File: config.mk
export PLATFORM = asap7
export DESIGN_NAME = chess_clock_multi
export DESIGN_NICKNAME = d
export VERILOG_FILES = /design/src/rtl/chess_clock_multi.sv
export SDC_FILE = /design/constraint.sdc
export NUM_CORES = 1
export LEC_CHECK = 0
export BUFFER_PORTS_ARGS = -buffer_cell BUFx2_ASAP7_75t_R
export CORE_MARGIN = 1
export CORE_UTILIZATION = 45
export CORNER = TC
export DETAILED_ROUTE_END_ITERATION = 10
export PLACE_DENSITY = 0.66
export SLEW_MARGIN = 20
export SYNTH_ARGS = -nofsm -noshare
export SYNTH_HDL_FRONTEND = slang
export SYNTH_SLANG_ARGS = --single-unit
File: constraint.sdc
# times in ps, capacitances in fF
create_clock -name i_clk_50m -period 650 [get_ports i_clk_50m]
set_input_delay 32.5 -clock i_clk_50m [delete_from_list [all_inputs] [get_ports i_clk_50m]]
set_output_delay 32.5 -clock i_clk_50m [all_outputs]
set_load 5 [all_outputs]
File: src/rtl/chess_clock_multi.sv
// chess_clock_multi
//   Multi-player (2..8) game clock. Each player owns a seconds counter that
//   counts down only while that player is active. A turn press rotates the
//   move round-robin and, when CHESS_CLOCK_INCREMENT_EN is defined, adds a
//   Fischer increment to the player who just moved.
//
//   Optional feature macro: CHESS_CLOCK_INCREMENT_EN
//
// Ports
//   i_clk_50m   system clock
//   i_rst       asynchronous active-high reset
//   i_start     one-cycle pulse: load times and start the game
//   i_turn      one-cycle pulse: active player ends the move
//   i_pause     level: freezes the clock while high
//   i_init_sec  initial seconds per player (sampled on i_start)
//   i_inc_sec   Fischer increment in seconds (sampled on i_start)
//   o_time      flat time bus, player k at [k*P_TIME_W +: P_TIME_W]
//   o_active    one-hot active player
//   o_flag      sticky out-of-time flags
//   o_running   high while in RUN
module chess_clock_multi #(
  parameter int P_PLAYERS = 2,
  parameter int P_DIVIDER = 50_000_000,
  parameter int P_TIME_W  = 13
) (
  input  logic                            i_clk_50m,
  input  logic                            i_rst,
  input  logic                            i_start,
  input  logic                            i_turn,
  input  logic                            i_pause,
  input  logic [P_TIME_W-1:0]             i_init_sec,
  input  logic [7:0]                      i_inc_sec,
  output logic [P_PLAYERS*P_TIME_W-1:0]   o_time,
  output logic [P_PLAYERS-1:0]            o_active,
  output logic [P_PLAYERS-1:0]            o_flag,
  output logic                            o_running
);

  localparam int PW = (P_DIVIDER > 1) ? $clog2(P_DIVIDER) : 1;
  localparam int AW = $clog2(P_PLAYERS);

  typedef enum logic [1:0] {IDLE, RUN, PAUSE, FLAG} state_t;

  state_t                state_q, state_d;
  logic [PW-1:0]         presc_q, presc_d;
  logic [P_TIME_W-1:0]   time_q [P_PLAYERS];
  logic [P_TIME_W-1:0]   time_d [P_PLAYERS];
  logic [AW-1:0]         act_q, act_d;
  logic [P_PLAYERS-1:0]  active_q;
  logic [P_PLAYERS-1:0]  flag_q, flag_d;
  logic                  running_q;

  logic                  tick;
  logic [P_TIME_W:0]     cur_ext;
  logic [P_TIME_W:0]     dec_ext;
  logic [P_TIME_W-1:0]   turn_time;
  logic [AW-1:0]         act_next;

`ifdef CHESS_CLOCK_INCREMENT_EN
  logic [7:0]            inc_q, inc_d;
  logic [P_TIME_W:0]     sum_ext;
`else
  logic                  unused_inc;
  assign unused_inc = ^i_inc_sec;
`endif

  always_comb begin
    tick     = (state_q == RUN) && !i_pause && (presc_q == PW'(P_DIVIDER - 1));
    cur_ext  = {1'b0, time_q[act_q]};
    // Decrement saturates at 0 so a zero load flags instead of wrapping.
    dec_ext  = (tick && (cur_ext != '0)) ? cur_ext - 1'b1 : cur_ext;
    act_next = (act_q == AW'(P_PLAYERS - 1)) ? '0 : act_q + 1'b1;
`ifdef CHESS_CLOCK_INCREMENT_EN
    sum_ext   = dec_ext + (P_TIME_W + 1)'(inc_q);
    turn_time = sum_ext[P_TIME_W] ? '1 : sum_ext[P_TIME_W-1:0];
`else
    turn_time = dec_ext[P_TIME_W-1:0];
`endif
  end

  always_comb begin
    state_d = state_q;
    presc_d = presc_q;
    time_d  = time_q;
    act_d   = act_q;
    flag_d  = flag_q;
`ifdef CHESS_CLOCK_INCREMENT_EN
    inc_d   = inc_q;
`endif
    if (i_start) begin
      for (int unsigned k = 0; k < P_PLAYERS; k++) time_d[k] = i_init_sec;
`ifdef CHESS_CLOCK_INCREMENT_EN
      inc_d   = i_inc_sec;
`endif
      flag_d  = '0;
      act_d   = '0;
      presc_d = '0;
      state_d = i_pause ? PAUSE : RUN;
    end else begin
      unique case (state_q)
        IDLE: presc_d = '0;
        RUN: begin
          if (i_pause) begin
            state_d = PAUSE;
          end else if (dec_ext == '0) begin
            // Running out of time beats a simultaneous turn.
            time_d[act_q] = '0;
            flag_d[act_q] = 1'b1;
            state_d       = FLAG;
          end else if (i_turn) begin
            time_d[act_q] = turn_time;
            act_d         = act_next;
            presc_d       = '0;
          end else begin
            time_d[act_q] = dec_ext[P_TIME_W-1:0];
            presc_d       = tick ? '0 : presc_q + 1'b1;
          end
        end
        PAUSE: if (!i_pause) state_d = RUN;
        FLAG:  ;
        default: state_d = IDLE;
      endcase
    end
  end

  always_ff @(posedge i_clk_50m or posedge i_rst) begin
    if (i_rst) begin
      state_q   <= IDLE;
      presc_q   <= '0;
      time_q    <= '{default: '0};
      act_q     <= '0;
      active_q  <= P_PLAYERS'(1);
      flag_q    <= '0;
      running_q <= 1'b0;
`ifdef CHESS_CLOCK_INCREMENT_EN
      inc_q     <= '0;
`endif
    end else begin
      state_q   <= state_d;
      presc_q   <= presc_d;
      time_q    <= time_d;
      act_q     <= act_d;
      active_q  <= P_PLAYERS'(1) << act_d;
      flag_q    <= flag_d;
      running_q <= (state_d == RUN);
`ifdef CHESS_CLOCK_INCREMENT_EN
      inc_q     <= inc_d;
`endif
    end
  end

  always_comb begin
    for (int unsigned k = 0; k < P_PLAYERS; k++) o_time[k*P_TIME_W +: P_TIME_W] = time_q[k];
  end

  assign o_active  = active_q;
  assign o_flag    = flag_q;
  assign o_running = running_q;

endmodule

# Word-level counts from Yosys, hierarchy flattened
# Cells that the tools add are included.
[totals] ff_bits=60 input_bits=26 wordCells=77
[classes] n_addsub=3 order_cmp=4 eq_ne=7 n_shift=1 mux=35 n_bitwise=4 reduce_logical=15
[ops] op="$mux W26" count=9
[ops] op="$mux W13" count=4
[ops] op="$pmux W26 S2" count=1
[ops] op="$add A26 B1 Y26 const B" count=1
[ops] op="$and A26 B26 Y26" count=1
[ops] op="$bwmux W26" count=1
[ops] op="$eq A26 B26 Y1 const B" count=1
[ops] op="$not A26 Y26" count=1
[ops] op="$mux W2" count=9
[ops] op="$logic_not A14 Y1" count=1
[ops] op="$mux W14" count=1
[ops] op="$sub A13 B1 Y14 const B" count=1
[ops] op="$demux W13 S1" count=1
[ops] op="$reduce_bool A13 Y1" count=1
[ops] op="$mux W1" count=7
[ops] op="$ne A3 B3 Y1 const B" count=2
[ops] op="$reduce_and A3 Y1" count=2
[ops] op="$logic_and A1 B1 Y1" count=5
[ops] op="$eq A2 B1 Y1 const B" count=2
[ops] op="$pmux W2 S2" count=1
[ops] op="$reduce_bool A2 Y1" count=2
[ops] op="$reduce_bool A3 Y1" count=1
[ops] op="$eq A2 B2 Y1 const B" count=1
[ops] op="$ge A2 B2 Y1 const B" count=1
[ops] op="12 further kinds" count=12

# Logic depth before layout (Yosys ltp)
# Gate-level depths: netlist of run 1.
[logic_depth] ltp_word=13 depth_mapped=12 ltp_nobuf=10

# Worst setup path before layout of run 1
# OpenSTA, ideal clock, no wires.
[synth_path] path_type="reg-to-reg" start="register presc_q[12]" end="register time_q (netlist bit o_time[14])" t_arrival_ps=464.5 required_ps=621.6 slack_ps=157.1 path_stages_with_launch=12 n_path_buf=1 synth_period_minus_slack_ps=492.9 path_cell_list="DFFASRHQNx1 -> OR3x1 -> OR5x1 -> OR4x2 -> AOI21x1 -> XNOR2x2 -> AND3x4 -> AND3x4 -> OA21x2 -> AO21x1 -> BUFx5 -> OAI22x1"
[synth_via] elab_chain_len=9 word_cells_on_any_way=10
[synth_lines] item="from (decl)" line="45" rtl="logic [PW-1:0] presc_q, presc_d;"
[synth_lines] item="from (signal assigned)" line="140" rtl="presc_q <= presc_d;"
[synth_lines] item="$eq A26 B26 Y1 *" line="68" rtl="tick = (state_q == RUN) && !i_pause && (presc_q == PW'(P_DIVIDER - 1));"
[synth_lines] item="$logic_and A1 B1 Y1 *" line="68"
[synth_lines] item="$logic_and A1 B1 Y1 *" line="71" rtl="dec_ext = (tick && (cur_ext != '0)) ? cur_ext - 1'b1 : cur_ext;"
[synth_lines] item="$mux W14 *" line="71"
[synth_lines] item="$logic_not A14 Y1 / $bwmux W26 (equally long branches)" line="105, 111, 115"
[synth_lines] item="$mux W26 *" line="105" rtl="end else if (dec_ext == '0) begin"
[synth_lines] item="$mux W26 *" line="103" rtl="if (i_pause) begin"
[synth_lines] item="$mux W26 *" line="100" rtl="unique case (state_q)"
[synth_lines] item="$mux W26 *" line="90" rtl="if (i_start) begin"
[synth_lines] item="to (signal assigned)" line="141" rtl="time_q <= time_d;"
[synth_lines] item="to (decl)" line="46" rtl="logic [P_TIME_W-1:0] time_q [P_PLAYERS];"
# Mark *: on every way between the ends. The rest lies on a longest branch, timed or not. The select of a mux whose other input is x is not followed.
# A chain may end at the register's enable or synchronous reset.

# Final worst setup path of run 1
[layout_path] start="register act_q" end="register presc_q[23]"
[layout_via] elab_chain_len=10 word_cells_on_any_way=11
[layout_lines] item="from (decl)" line="48" rtl="logic [AW-1:0] act_q, act_d;"
[layout_lines] item="from (signal assigned)" line="142" rtl="act_q <= act_d;"
[layout_lines] item="$not A1 Y2 (implied by the code) *" line="69" rtl="cur_ext = {1'b0, time_q[act_q]};"
[layout_lines] item="$mux W13 (implied by the code) * (3 in series)" line="69"
[layout_lines] item="parallel branches: the longest is 2 deep, another holds $sub A13 B1 Y14"
[layout_lines] item="$mux W14 *" line="71"
[layout_lines] item="$logic_not A14 Y1 *" line="105"
[layout_lines] item="$ne A3 B3 Y1 (no source line) *"
[layout_lines] item="$reduce_and A3 Y1 (no source line) *"
# Every way passes the cells marked *. The select of a mux whose other input is x is not followed.

==> results of run 1 <==
-- synthesized netlist by cell type, types with 3 or more instances --
library cell             instances  area, µm²
NAND2x1_ASAP7_75t_R             32      2.799
AOI22x1_ASAP7_75t_R              6     0.8748
OR4x1_ASAP7_75t_R                8     0.8165
NOR2x1_ASAP7_75t_R               5     0.4374
XNOR2x2_ASAP7_75t_R             11      1.764
OA21x2_ASAP7_75t_R              15      1.531
AOI211x1_ASAP7_75t_R             5     0.8748
DFFASRHQNx1_ASAP7_75t_R         59      22.37
AO31x2_ASAP7_75t_R               4     0.9331
OAI21x1_ASAP7_75t_R             25      2.916
OR3x1_ASAP7_75t_R               13      1.137
XOR2x2_ASAP7_75t_R               5     0.8019
BUFx2_ASAP7_75t_R               15      1.094
INVx1_ASAP7_75t_R               39      1.706
BUFx3_ASAP7_75t_R                3     0.2624
NAND3x1_ASAP7_75t_R              4     0.6415
AO21x1_ASAP7_75t_R              40      3.499
OR2x2_ASAP7_75t_R               10     0.8748
AND4x1_ASAP7_75t_R               7     0.7144
OAI22x1_ASAP7_75t_R             12      1.750
AND3x1_ASAP7_75t_R              17      1.487
OA211x2_ASAP7_75t_R             16      1.866
AOI21x1_ASAP7_75t_R             12      1.400
AND2x2_ASAP7_75t_R              32      2.799
OR5x1_ASAP7_75t_R                9      1.050
-- cells by family after synthesis --
| family | after synthesis | share of synthesized area, % |
|---|---|---|
| AND/OR/NAND/NOR | 144 | 23.45 |
| AO/OA/AOI/OAI | 140 | 27.84 |
| buffers and inverters | 62 | 6.122 |
| flip-flops | 59 | 37.87 |
| XOR/XNOR | 17 | 4.641 |
| other | 1 | 0.07406 |
-- power by group --
part / leakage (nW) / switching [mW] / internal (mW) / total, mW
Clock: 2.48 / 0.0416 / 0.0519 / 0.0936
Sequential: 9.16 / 0.00827 / 0.0783 / 0.0865
Combinational: 34.8 / 0.0511 / 0.0370 / 0.0881
Total: 46.5 / 0.101 / 0.167 / 0.268
-- cell type report --
cell class	instances	area, µm²	share of cell area, %
clock inverter	2	0.1604	0.2324
clock buffer	14	1.779	2.577
tie	59	2.581	3.739
inverter	40	1.779	2.577
tap	84	2.449	3.549
timing repair buffer	66	4.870	7.055
sequential	59	22.37	32.40
multi-input combinational	301	33.04	47.87
-- per-stage QoR --
| stage | util [%] | area, µm² | worst slack (ps) |
|---|---|---|---|
| floorplan | - | 61.60 | 157.1 |
| global placement | 51.13 | 66.06 | 80.89 |
| detailed placement | 51.13 | 66.06 | 77.81 |
| CTS | 53.42 | 69.02 | 73.51 |
| global route | 53.42 | 69.02 | 50.59 |
| finish | 53.42 | 69.02 | 70.44 |
-- sequential cells by signal, summed over array words and instances, names as in the netlist --
name	count
act_q	1
state_q	2
presc_q	26
o_running	1
o_time	26
o_flag	2
o_active	1
-- critical path: cells and delay by family (launching register included) --
family / cells / cell delay (ps)
flops: 1 / 74
compound gates: 4 / 183
simple gates: 6 / 255
buf+inv: 1 / 37
-- layer usage --
metal  GRT usage [%]  wire, µm  vias to the layer above
M2             17.85       437                     2395
M4             1.842        80                       42
M6                 0         0                        0
M1                 -         -                     1663
M5             3.202        40                        0
M7                 0         0                        -
M3             18.29       628                      189
-- repair_timing --
item,in CTS,in global routing
setup endpoints to repair,0,0
hold buffers,14,0
endpoints found under the hold margin,44,0
-- worst min-delay path by stage --
stage | start | end | slack (ps) | cells after the start
2_1_floorplan | i_init_sec[1] | o_time[14]$_DFFE_PP0P_ | 38 | 2
3_3_place_gp | i_init_sec[12] | o_time[12]$_DFFE_PP0P_ | 58 | 2
3_5_place_dp | i_init_sec[12] | o_time[12]$_DFFE_PP0P_ | 58 | 2
4_1_cts | i_init_sec[3] | o_time[3]$_DFFE_PP0P_ | 4 | 4
5_1_grt | i_init_sec[12] | o_time[12]$_DFFE_PP0P_ | 2 | 3
6_report | i_init_sec[7] | o_time[7]$_DFFE_PP0P_ | 6 | 4
==> results.txt, run 1 <==
----------------------------------------------------
[Clock tree]
  Maximum buffer depth of the clock tree ... 2
  Clock buffer count from CTS ... 9
  Count of cells resized by post-cts repair ... 0
  Worst skew pair latency ... 63 ps
  Post-CTS Setup Inserts ... 0
  CTS H-tree depth ... 3
  Sink Count ... 59
  Clock Pin Slew Worst Setup and Hold Paths ... 23 ps
  TritonCTS clock tree ... done
  Library cell used as clock root buffer ... BUFx4_ASAP7_75t_R

[Drt]
  Routed vias/inst ... ~6.9
  DR pass1 iterations ... 3
  Average wire per standard cell ... 1.898 µm
  DRC ... 0
  Post-detailed-routing wire length ... 1.186 mm
  Via Count ... 4289
  Iter 0 DRT Violations ... 69
  Final antenna-violating net count ... 0

[Timing]
  Tightest slew margin relative to the limit ... about half
  Period utilization ... 89.16%
  Final setup viols ... 0
  Post-Route Hold Slack ... slightly above 6 ps
  Achievable Freq ... 1725 MHz
  Total Negative Setup Slacks ... 0 ps
  Crit path time final ... 579.6 ps
  Transition time at the pin with the least slew margin ... 164.6 ps
  Hold violation total from the final report ... 0
  Final clock skew ... 4.645 ps
  Setup repair after global routing missed its margin ... false
  Total count of max-transition violations in the final report ... 0

[Setup path]
  Largest driver fanout on the critical path ... 22
  Critical path endpoint category ... flop
  Crit path kind ... flop to flop
  Critical Path, Cell by Cell ... BUFx3 -> AND2x2 -> AO32x1 -> AND4x1 -> AOI21x1 -> NAND3x1 -> AND3x1 -> AND3x4 -> OA21x2 -> OR3x1 -> OA211x2
  Worst reg-to-reg setup slack ... 70 ps
  Startpoint Class ... flop
  R2r worst-path depth ... 11
  Worst setup path startpoint ... act_q$_DFF_PP0_
  Critical Path AT ... 624 ps
  Crit Reg-Reg Endpoint ... presc_q[23]$_DFFE_PP0P_
  Launching point of the worst reg2reg path ... act_q$_DFF_PP0_
  Standard cell with the maximum stage delay on the critical path ... DFFASRHQNx1_ASAP7_75t_R
  Data required time at the worst endpoint ... about 690 ps
  End point of the critical path ... presc_q[23]$_DFFE_PP0P_
  Largest stage delay on the critical path ... 74 ps

[Global route]
  GRT Total Usage ... 8.478%
  Vias in the first global route ... 4135
  Total overflow reported by the global router ... 0
  Maximum number of pins on one net before global-route repair ... 35
  Wire length of the first global-routing pass ... roughly 2.0 mm

[Synth]
  Syn avg cell area ... 0.1396 µm²
  Flip-flop and latch count after synthesis ... 59
  Post-synthesis instance area ... a little under 60 µm²
  Predominant post-synthesis flop cell ... DFFASRHQNx1_ASAP7_75t_R
  Sequential share of the synthesized area ... 37.87%
  Syn. warnings ... 1
  Ys async rst share ... 100.0%
  Number of standard cells after synthesis ... 423
  Cell variety after synth ... 40

[Cells and area]
  Share of final-layout standard cells stronger than drive strength 1 ... 34.01%
  Most frequent cells in the layout ... 63 x BUFx2_ASAP7_75t_R, 59 x DFFASRHQNx1_ASAP7_75t_R, 59 x TIEHIx1_ASAP7_75t_R
  Non-filler instance count after layout ... 625
  Signed area change from the synthesized netlist to the final layout ... 16.86%
  Layout net count ... roughly 560
  Layout fillers ... 697
  Most common cell after layout, fill and taps aside ... BUFx2_ASAP7_75t_R
  Antenna cell count ... 0

[Power and ir drop]
  Maximum resistive drop on vdd ... ~0.0013 V
  Power Total ... 0.2682 mW
  Power per unit of standard cell area ... 3885 nW/µm²
  Leakage ... 46.46 nW

[Status]
  Outcome ... complete, no violations

[Floorplanning]
  Number of placement rows ... 42
  Core outline area ... 129.2 µm²
  Width of the die ... 13.46 µm
  Die area ... 181.1 µm²
  Boundary Pins ... 57
  Initial Util ... 45.71%
  Die H ... 13.46 µm

[Placement]
  Port-buffer cells ... 48
  Count of placed standard cells including taps ... between 500 and 600
  Placer Congestion ... 0.5392
  Post-detail-place hpwl ... around 860 µm

[Hold path]
  Worst hold-check path type ... primary input to flop

[Flow run]
  Max-cap violation count ... 0

----------------------------------------------------
(Power assumes the default switching activity.)
==> run 2: changes to the inputs <==
==> constraint.sdc (replaced) <==
# times in ps, capacitances in fF
create_clock -name i_clk_50m -period 650 [get_ports i_clk_50m]
set_input_delay 65 -clock i_clk_50m [delete_from_list [all_inputs] [get_ports i_clk_50m]]
set_output_delay 65 -clock i_clk_50m [all_outputs]
set_load 5 [all_outputs]
==> results.txt, run 2 (synthesized netlist as in run 1, its figures left out) <==
----------------------------------------------------
[Drt]
  DR pass1 iterations ... 3 (unchanged)
  Final antenna-violating net count ... 0 (unchanged)
  Via Count ... 4280 (was 4289)
  DRC ... 0 (unchanged)
  Average wire per standard cell ... 1.908 µm (was 1.898 µm)
  Amount of wire on M4 after detailed routing ... 81 µm (was 80 µm)
  M2 WL ... 420 µm (was 437 µm)
  WL M3 ... 622 µm (was 628 µm)
  Routed vias/inst ... 6.993 (was 6.862)
  Post-detailed-routing wire length ... 1.168 mm (was 1.186 mm)
  Iter 0 DRT Violations ... 69 (unchanged)

[Hold path]
  Min-Delay Path Depth ... 2 (was 4)
  Sink of the worst hold path ... o_time[2]$_DFFE_PP0P_ (was o_time[7]$_DFFE_PP0P_)
  Worst hold-check path type ... primary input to flop (unchanged)
  Worst Min Path Start ... i_init_sec[2] (was i_init_sec[7])

[Timing]
  Crit path time final ... 579.5 ps (was 579.6 ps)
  Final clock skew ... 4.576 ps (was 4.645 ps)
  Achievable Freq ... 1726 MHz (was 1725 MHz)
  Period utilization ... 89.15% (was 89.16%)
  Tightest slew margin relative to the limit ... 40.80% (was 48.57%)
  Transition time at the pin with the least slew margin ... 189.4 ps (was 164.6 ps)
  Hold violation total from the final report ... 0 (unchanged)
  Final setup viols ... 0 (unchanged)
  Total count of max-transition violations in the final report ... 0 (unchanged)
  Setup slack of the critical path after layout ... 70.51 ps (was 70.44 ps)
  Total Negative Setup Slacks ... 0 ps (unchanged)
  Post-Route Hold Slack ... 21.49 ps (was 6.118 ps)
  Setup repair after global routing missed its margin ... false (unchanged)

[Setup path]
  R2r worst-path depth ... 11 (unchanged)
  Largest driver fanout on the critical path ... 22 (unchanged)
  Crit path kind ... flop to flop (unchanged)
  Worst reg-to-reg setup slack ... 71 ps (was 70 ps)
  Critical Path AT ... 623 ps (was 624 ps)
  Launching point of the worst reg2reg path ... act_q$_DFF_PP0_ (unchanged)
  Data required time at the worst endpoint ... 694 ps (about the same)
  Critical path endpoint category ... flop (unchanged)
  Crit Reg-Reg Endpoint ... presc_q[23]$_DFFE_PP0P_ (unchanged)
  Startpoint Class ... flop (unchanged)

[Clock tree]
  Cts-stage hold buffer count ... 0 (was 14)
  Clock buffer count from CTS ... 9 (unchanged)
  Post-CTS Setup Inserts ... 0 (unchanged)
  Clock Pin Slew Worst Setup and Hold Paths ... 21 ps (was 23 ps)
  Worst skew pair latency ... 63 ps (about the same)
  Maximum buffer depth of the clock tree ... 2 (unchanged)
  Library cell used as clock root buffer ... BUFx4_ASAP7_75t_R (unchanged)
  Sink Count ... 59 (unchanged)
  TritonCTS clock tree ... done (unchanged)
  CTS H-tree depth ... 3 (unchanged)
  Count of cells resized by post-cts repair ... 0 (unchanged)

[Power and ir drop]
  Total net switching power ... 0.09748 mW (was 0.1010 mW)
  Cell Int Power ... 0.1572 mW (was 0.1671 mW)
  Maximum resistive drop on vdd ... 0.001248 V (was 0.001307 V)
  Power per unit of standard cell area ... 3756 nW/µm² (was 3885 nW/µm²)
  Power Total ... 0.2547 mW (was 0.2682 mW)
  Portion of total power attributed to the clock network ... 31.9% (was 34.9%)
  Sequential share of power ... 34.0% (was 32.3%)
  Leakage ... 45.09 nW (was 46.46 nW)
  Sw Share ... 38.27% (was 37.65%)
  Combinational fraction of design power ... 34.1% (was 32.8%)

[Placement]
  Placer Congestion ... 0.5454 (was 0.5392)
  Port-buffer cells ... 48 (unchanged)
  Pre-CTS setup slack ... 76.63 ps (was 77.81 ps)
  Post-detail-place hpwl ... 850.3 µm (was 857.6 µm)

[Global route]
  Vias in the first global route ... 4112 (was 4135)
  Wire length of the first global-routing pass ... 1.890 mm (was 1.959 mm)
  Global routing usage on M2 ... 17.00% (was 17.85%)
  GRT Total Usage ... 8.269% (was 8.478%)
  M3 Usage GRT ... 17.68% (was 18.29%)
  GRT busiest layer ... M3 (unchanged)
  Maximum number of pins on one net before global-route repair ... 44 (was 35)
  GR Layer Usage M4 ... 2.330% (was 1.842%)
  Total overflow reported by the global router ... 0 (unchanged)

[Cells and area]
  Most frequent cells in the layout ... 59 x DFFASRHQNx1_ASAP7_75t_R, 59 x TIEHIx1_ASAP7_75t_R, 52 x BUFx2_ASAP7_75t_R (was 63 x BUFx2_ASAP7_75t_R, 59 x DFFASRHQNx1_ASAP7_75t_R, 59 x TIEHIx1_ASAP7_75t_R)
  Area of the multi-input gates ... 33.04 µm² (unchanged)
  Antenna cell count ... 0 (unchanged)
  Layout fillers ... 712 (was 697)
  Layout net count ... 549 (was 562)
  Area taken by flip-flops and latches ... 22.37 µm² (unchanged)
  Share of final-layout standard cells stronger than drive strength 1 ... 32.39% (was 34.01%)
  Signed area change from the synthesized netlist to the final layout ... 14.81% (was 16.86%)

[Floorplanning]
  Die area ... 181.1 µm² (unchanged)
  Initial Util ... 45.71% (unchanged)
  Die H ... 13.46 µm (unchanged)
  Number of placement rows ... 42 (unchanged)
  Core outline area ... 129.2 µm² (unchanged)
  Width of the die ... 13.46 µm (unchanged)
  Boundary Pins ... 57 (unchanged)

[Status]
  Outcome ... complete, no violations (unchanged)

[Flow run]
  Max-cap violation count ... 0 (unchanged)

----------------------------------------------------
-- run 2: cell types whose count changed in the layout (fill, tap and decap cells not counted) --
cell	change
BUFx2_ASAP7_75t_R	-11
INVx4_ASAP7_75t_R	-1
BUFx3_ASAP7_75t_R	+1
BUFx10_ASAP7_75t_R	-2
-- run 2: cell type report --
class | count | area share, %
tie cells | 59 | 3.806
flip-flops and latches | 59 | 32.98
well taps | 84 | 3.612
clock buffers | 15 | 2.344
multi-input cells | 301 | 48.72
inverters | 40 | 2.623
clock inverters | 1 | 0.1075
repair buffers | 53 | 5.805
-- run 2: per-layer routing --
layer,vias to the layer above,part of all wire (%)
M1,1637,-
M7,-,0
M2,2405,36
M4,47,6.9
M5,0,3.8
M3,191,53
M6,0,0
-- run 2: worst max-delay path: stages (launching register included) --
cell and delay [ps]:
DFFASRHQNx1_ASAP7_75t_R 74, BUFx3_ASAP7_75t_R 38, AND2x2_ASAP7_75t_R 25, AO32x1_ASAP7_75t_R 34
AND4x1_ASAP7_75t_R 71, AOI21x1_ASAP7_75t_R 56, NAND3x1_ASAP7_75t_R 46, AND3x1_ASAP7_75t_R 41
AND3x4_ASAP7_75t_R 34, OA21x2_ASAP7_75t_R 63, OR3x1_ASAP7_75t_R 37, OA211x2_ASAP7_75t_R 29
-- run 2: how the worst max path moves through the flow --
| stage | start | endpoint |
|---|---|---|
| after global routing | act_q$_DFF_PP0_ | presc_q[23]$_DFFE_PP0P_ |
| after floorplan | presc_q[12]$_DFFE_PP0P_ | o_time[14]$_DFFE_PP0P_ |
| after detailed placement | act_q$_DFF_PP0_ | presc_q[23]$_DFFE_PP0P_ |
| after CTS | act_q$_DFF_PP0_ | presc_q[23]$_DFFE_PP0P_ |
| after global placement | act_q$_DFF_PP0_ | presc_q[23]$_DFFE_PP0P_ |
| final | act_q$_DFF_PP0_ | presc_q[23]$_DFFE_PP0P_ |
-- run 2: metrics by stage --
stage,cells,util [%],instance area [µm²]
3_3_place_gp,596,51.20,66.15
6_report,612,52.48,67.81
4_1_cts,612,52.48,67.81
2_1_floorplan,481,-,61.60
3_5_place_dp,596,51.20,66.15
5_1_grt,612,52.48,67.81
-- run 2: power by group through the flow --
stage / Combinational (mW) / Clock [mW] / Sequential [mW]
after global routing: 0.0906 / 0.0870 / 0.0872
after global placement: 0.0863 / 0 / 0.0886
final: 0.0868 / 0.0813 / 0.0866
after floorplan: 0.0742 / 0 / 0.0867
after detailed placement: 0.0866 / 0 / 0.0887
after CTS: 0.0869 / 0.0826 / 0.0867
==> run 3: changes to the inputs <==
- REMOVE_ABC_BUFFERS: not set -> 1
==> results.txt, run 3 (synthesized netlist as in run 1, its figures left out) <==
----------------------------------------------------
[Status]
  Outcome ... complete, no violations (unchanged)

[Global route]
  Wire length of the first global-routing pass ... 1.969 mm (was 1.890 mm)
  Vias in the first global route ... 4090 (was 4112)
  GRT Total Usage ... 8.526% (was 8.269%)
  Maximum number of pins on one net before global-route repair ... 33 (was 44)
  Total overflow reported by the global router ... 0 (unchanged)

[Floorplanning]
  Initial Util ... 45.71% (unchanged)
  Boundary Pins ... 57 (unchanged)
  Width of the die ... 13.46 µm (unchanged)
  Number of placement rows ... 42 (unchanged)
  Core outline area ... 129.2 µm² (unchanged)
  Die H ... 13.46 µm (unchanged)
  Die area ... 181.1 µm² (unchanged)

[Hold path]
  Worst Min Path Start ... i_init_sec[4] (was i_init_sec[2])
  Min-Delay Path Depth ... 2 (unchanged)
  Worst hold-check path type ... primary input to flop (unchanged)

[Power and ir drop]
  Maximum resistive drop on vdd ... 0.001196 V (was 0.001248 V)
  Leakage ... 45.20 nW (was 45.09 nW)
  Power Total ... 0.2567 mW (was 0.2547 mW)
  Power per unit of standard cell area ... 3782 nW/µm² (was 3756 nW/µm²)

[Clock tree]
  Library cell used as clock root buffer ... BUFx4_ASAP7_75t_R (unchanged)
  TritonCTS clock tree ... done (unchanged)
  Clock Pin Slew Worst Setup and Hold Paths ... 22 ps (was 21 ps)
  Count of cells resized by post-cts repair ... 0 (unchanged)
  Post-CTS Setup Inserts ... 0 (unchanged)
  CTS H-tree depth ... 3 (unchanged)
  Cts-stage hold buffer count ... 0 (unchanged)
  Worst skew pair latency ... 63 ps (about the same)
  Sink Count ... 59 (unchanged)
  Maximum buffer depth of the clock tree ... 2 (unchanged)
  Clock buffer count from CTS ... 9 (unchanged)

[Drt]
  Final antenna-violating net count ... 0 (unchanged)
  Average wire per standard cell ... 1.938 µm (was 1.908 µm)
  Via Count ... 4297 (was 4280)
  WL M3 ... 647 µm (was 622 µm)
  Post-detailed-routing wire length ... 1.186 mm (was 1.168 mm)
  Iter 0 DRT Violations ... 103 (was 69)
  M2 WL ... 416 µm (was 420 µm)
  DR pass1 iterations ... 3 (unchanged)
  DRC ... 0 (unchanged)
  Routed vias/inst ... 7.021 (was 6.993)
  Amount of wire on M4 after detailed routing ... 77 µm (was 81 µm)

[Placement]
  Pre-CTS setup slack ... 61.69 ps (was 76.63 ps)
  Post-detail-place hpwl ... 881 µm (was 850.3 µm)
  Port-buffer cells ... 48 (unchanged)
  Placer Congestion ... 0.5314 (was 0.5454)
  Count of placed standard cells including taps ... 596 (unchanged)

[Timing]
  Total Negative Setup Slacks ... 0 ps (unchanged)
  Crit path time final ... 594.9 ps (was 579.5 ps)
  Setup repair after global routing missed its margin ... false (unchanged)
  Total count of max-transition violations in the final report ... 0 (unchanged)
  Tightest slew margin relative to the limit ... 50.12% (was 40.80%)
  Achievable Freq ... 1681 MHz (was 1726 MHz)
  Period utilization ... 91.52% (was 89.15%)
  Transition time at the pin with the least slew margin ... 159.6 ps (was 189.4 ps)
  Setup slack of the critical path after layout ... 55.09 ps (was 70.51 ps)
  Final setup viols ... 0 (unchanged)
  Hold violation total from the final report ... 0 (unchanged)
  Final clock skew ... 4.541 ps (was 4.576 ps)

[Cells and area]
  Signed area change from the synthesized netlist to the final layout ... 14.88% (was 14.81%)
  Layout net count ... 549 (unchanged)
  Most frequent cells in the layout ... 59 x DFFASRHQNx1_ASAP7_75t_R, 59 x TIEHIx1_ASAP7_75t_R, 50 x BUFx2_ASAP7_75t_R (was 59 x DFFASRHQNx1_ASAP7_75t_R, 59 x TIEHIx1_ASAP7_75t_R, 52 x BUFx2_ASAP7_75t_R)
  Final standard cell utilization of the core ... 52.52% (was 52.48%)
  Antenna cell count ... 0 (unchanged)
  Non-filler instance count after layout ... 612 (unchanged)
  Share of final-layout standard cells stronger than drive strength 1 ... 32.39% (unchanged)

[Setup path]
  Launching point of the worst reg2reg path ... act_q$_DFF_PP0_ (unchanged)
  Critical Path, Cell by Cell ... BUFx3 -> AND4x1 -> AO31x2 -> AND4x1 -> AOI21x1 -> NAND3x1 -> AND3x1 -> AND3x4 -> OA21x2 -> OR3x1 -> OA211x2 (was BUFx3 -> AND2x2 -> AO32x1 -> AND4x1 -> AOI21x1 -> NAND3x1 -> AND3x1 -> AND3x4 -> OA21x2 -> OR3x1 -> OA211x2)
  Top cell family by delay on the critical path ... simple AND/OR/NAND/NOR gates (unchanged)
  Standard cell with the maximum stage delay on the critical path ... DFFASRHQNx1_ASAP7_75t_R (unchanged)
  Critical path depth ... 11 (unchanged)
  Startpoint Class ... flop (unchanged)
  Crit path kind ... flop to flop (unchanged)
  Worst setup path startpoint ... act_q$_DFF_PP0_ (unchanged)
  Critical Path AT ... 640 ps (was 623 ps)
  Largest driver fanout on the critical path ... 22 (unchanged)
  Largest stage delay on the critical path ... 71 ps (was 74 ps)
  Critical path endpoint category ... flop (unchanged)
  Bufs and invs on worst path ... 1 (unchanged)
  Data required time at the worst endpoint ... 695 ps (was 694 ps)
  R2r worst-path depth ... 11 (unchanged)
  Cell mode on critical path ... AND4x1_ASAP7_75t_R

[Flow run]
  Max-cap violation count ... 0 (unchanged)

----------------------------------------------------
==> run 3: cell types whose count changed in the layout (fill, tap and decap cells not counted) <==
cell,change
BUFx10_ASAP7_75t_R,+1
INVx3_ASAP7_75t_R,+1
INVx4_ASAP7_75t_R,+1
BUFx8_ASAP7_75t_R,-1
BUFx2_ASAP7_75t_R,-2
==> run 3: final timing paths <==
kind | end | slack (ps)
setup / recovery | presc_q[23]$_DFFE_PP0P_ | 55
hold / removal | o_time[4]$_DFFE_PP0P_ | 21
setup reg to reg | presc_q[23]$_DFFE_PP0P_ | 55
hold reg to reg | presc_q[4]$_DFFE_PP0P_ | 59
max in group asynchronous | o_active[0]$_DFF_PP1_ | 492
min in group asynchronous | presc_q[1]$_DFFE_PP0P_ | 27
==> run 3: report_power, final <==
group / internal (mW) / switching (mW) / leakage (nW)
Combinational: 0.0360 / 0.0509 / 34.0
Sequential: 0.0783 / 0.00813 / 9.16
Clock: 0.0425 / 0.0408 / 2.08
==> run 3: layout make-up <==
type                       instances  area, µm²
clock buffer                      13      1.473
timing repair buffer              53      3.937
multi-input combinational        301      33.04
inverter                          40      1.779
tie                               59      2.581
clock inverter                     3     0.2333
tap                               84      2.449
sequential                        59      22.37
fill                             713      61.35
==> run 3: through the flow <==
stage / hold WS [ps] / instance area [µm²]
final: 21.40 / 67.86
after global routing: 15.23 / 67.86
after CTS: 19.20 / 67.86
after detailed placement: 59.54 / 66.15
after global placement: 57.99 / 66.15
after floorplan: 55.59 / 59.75
==> run 3: layer usage <==
| layer | vias to the layer above | part of all wire (%) | global-route usage (%) |
|---|---|---|---|
| M1 | 1637 | - | - |
| M2 | 2437 | 35 | 17.29 |
| M3 | 177 | 55 | 18.84 |
| M4 | 46 | 6.5 | 2.041 |
| M5 | 0 | 3.7 | 3.202 |
| M6 | 0 | 0 | 0 |
| M7 | - | 0 | 0 |
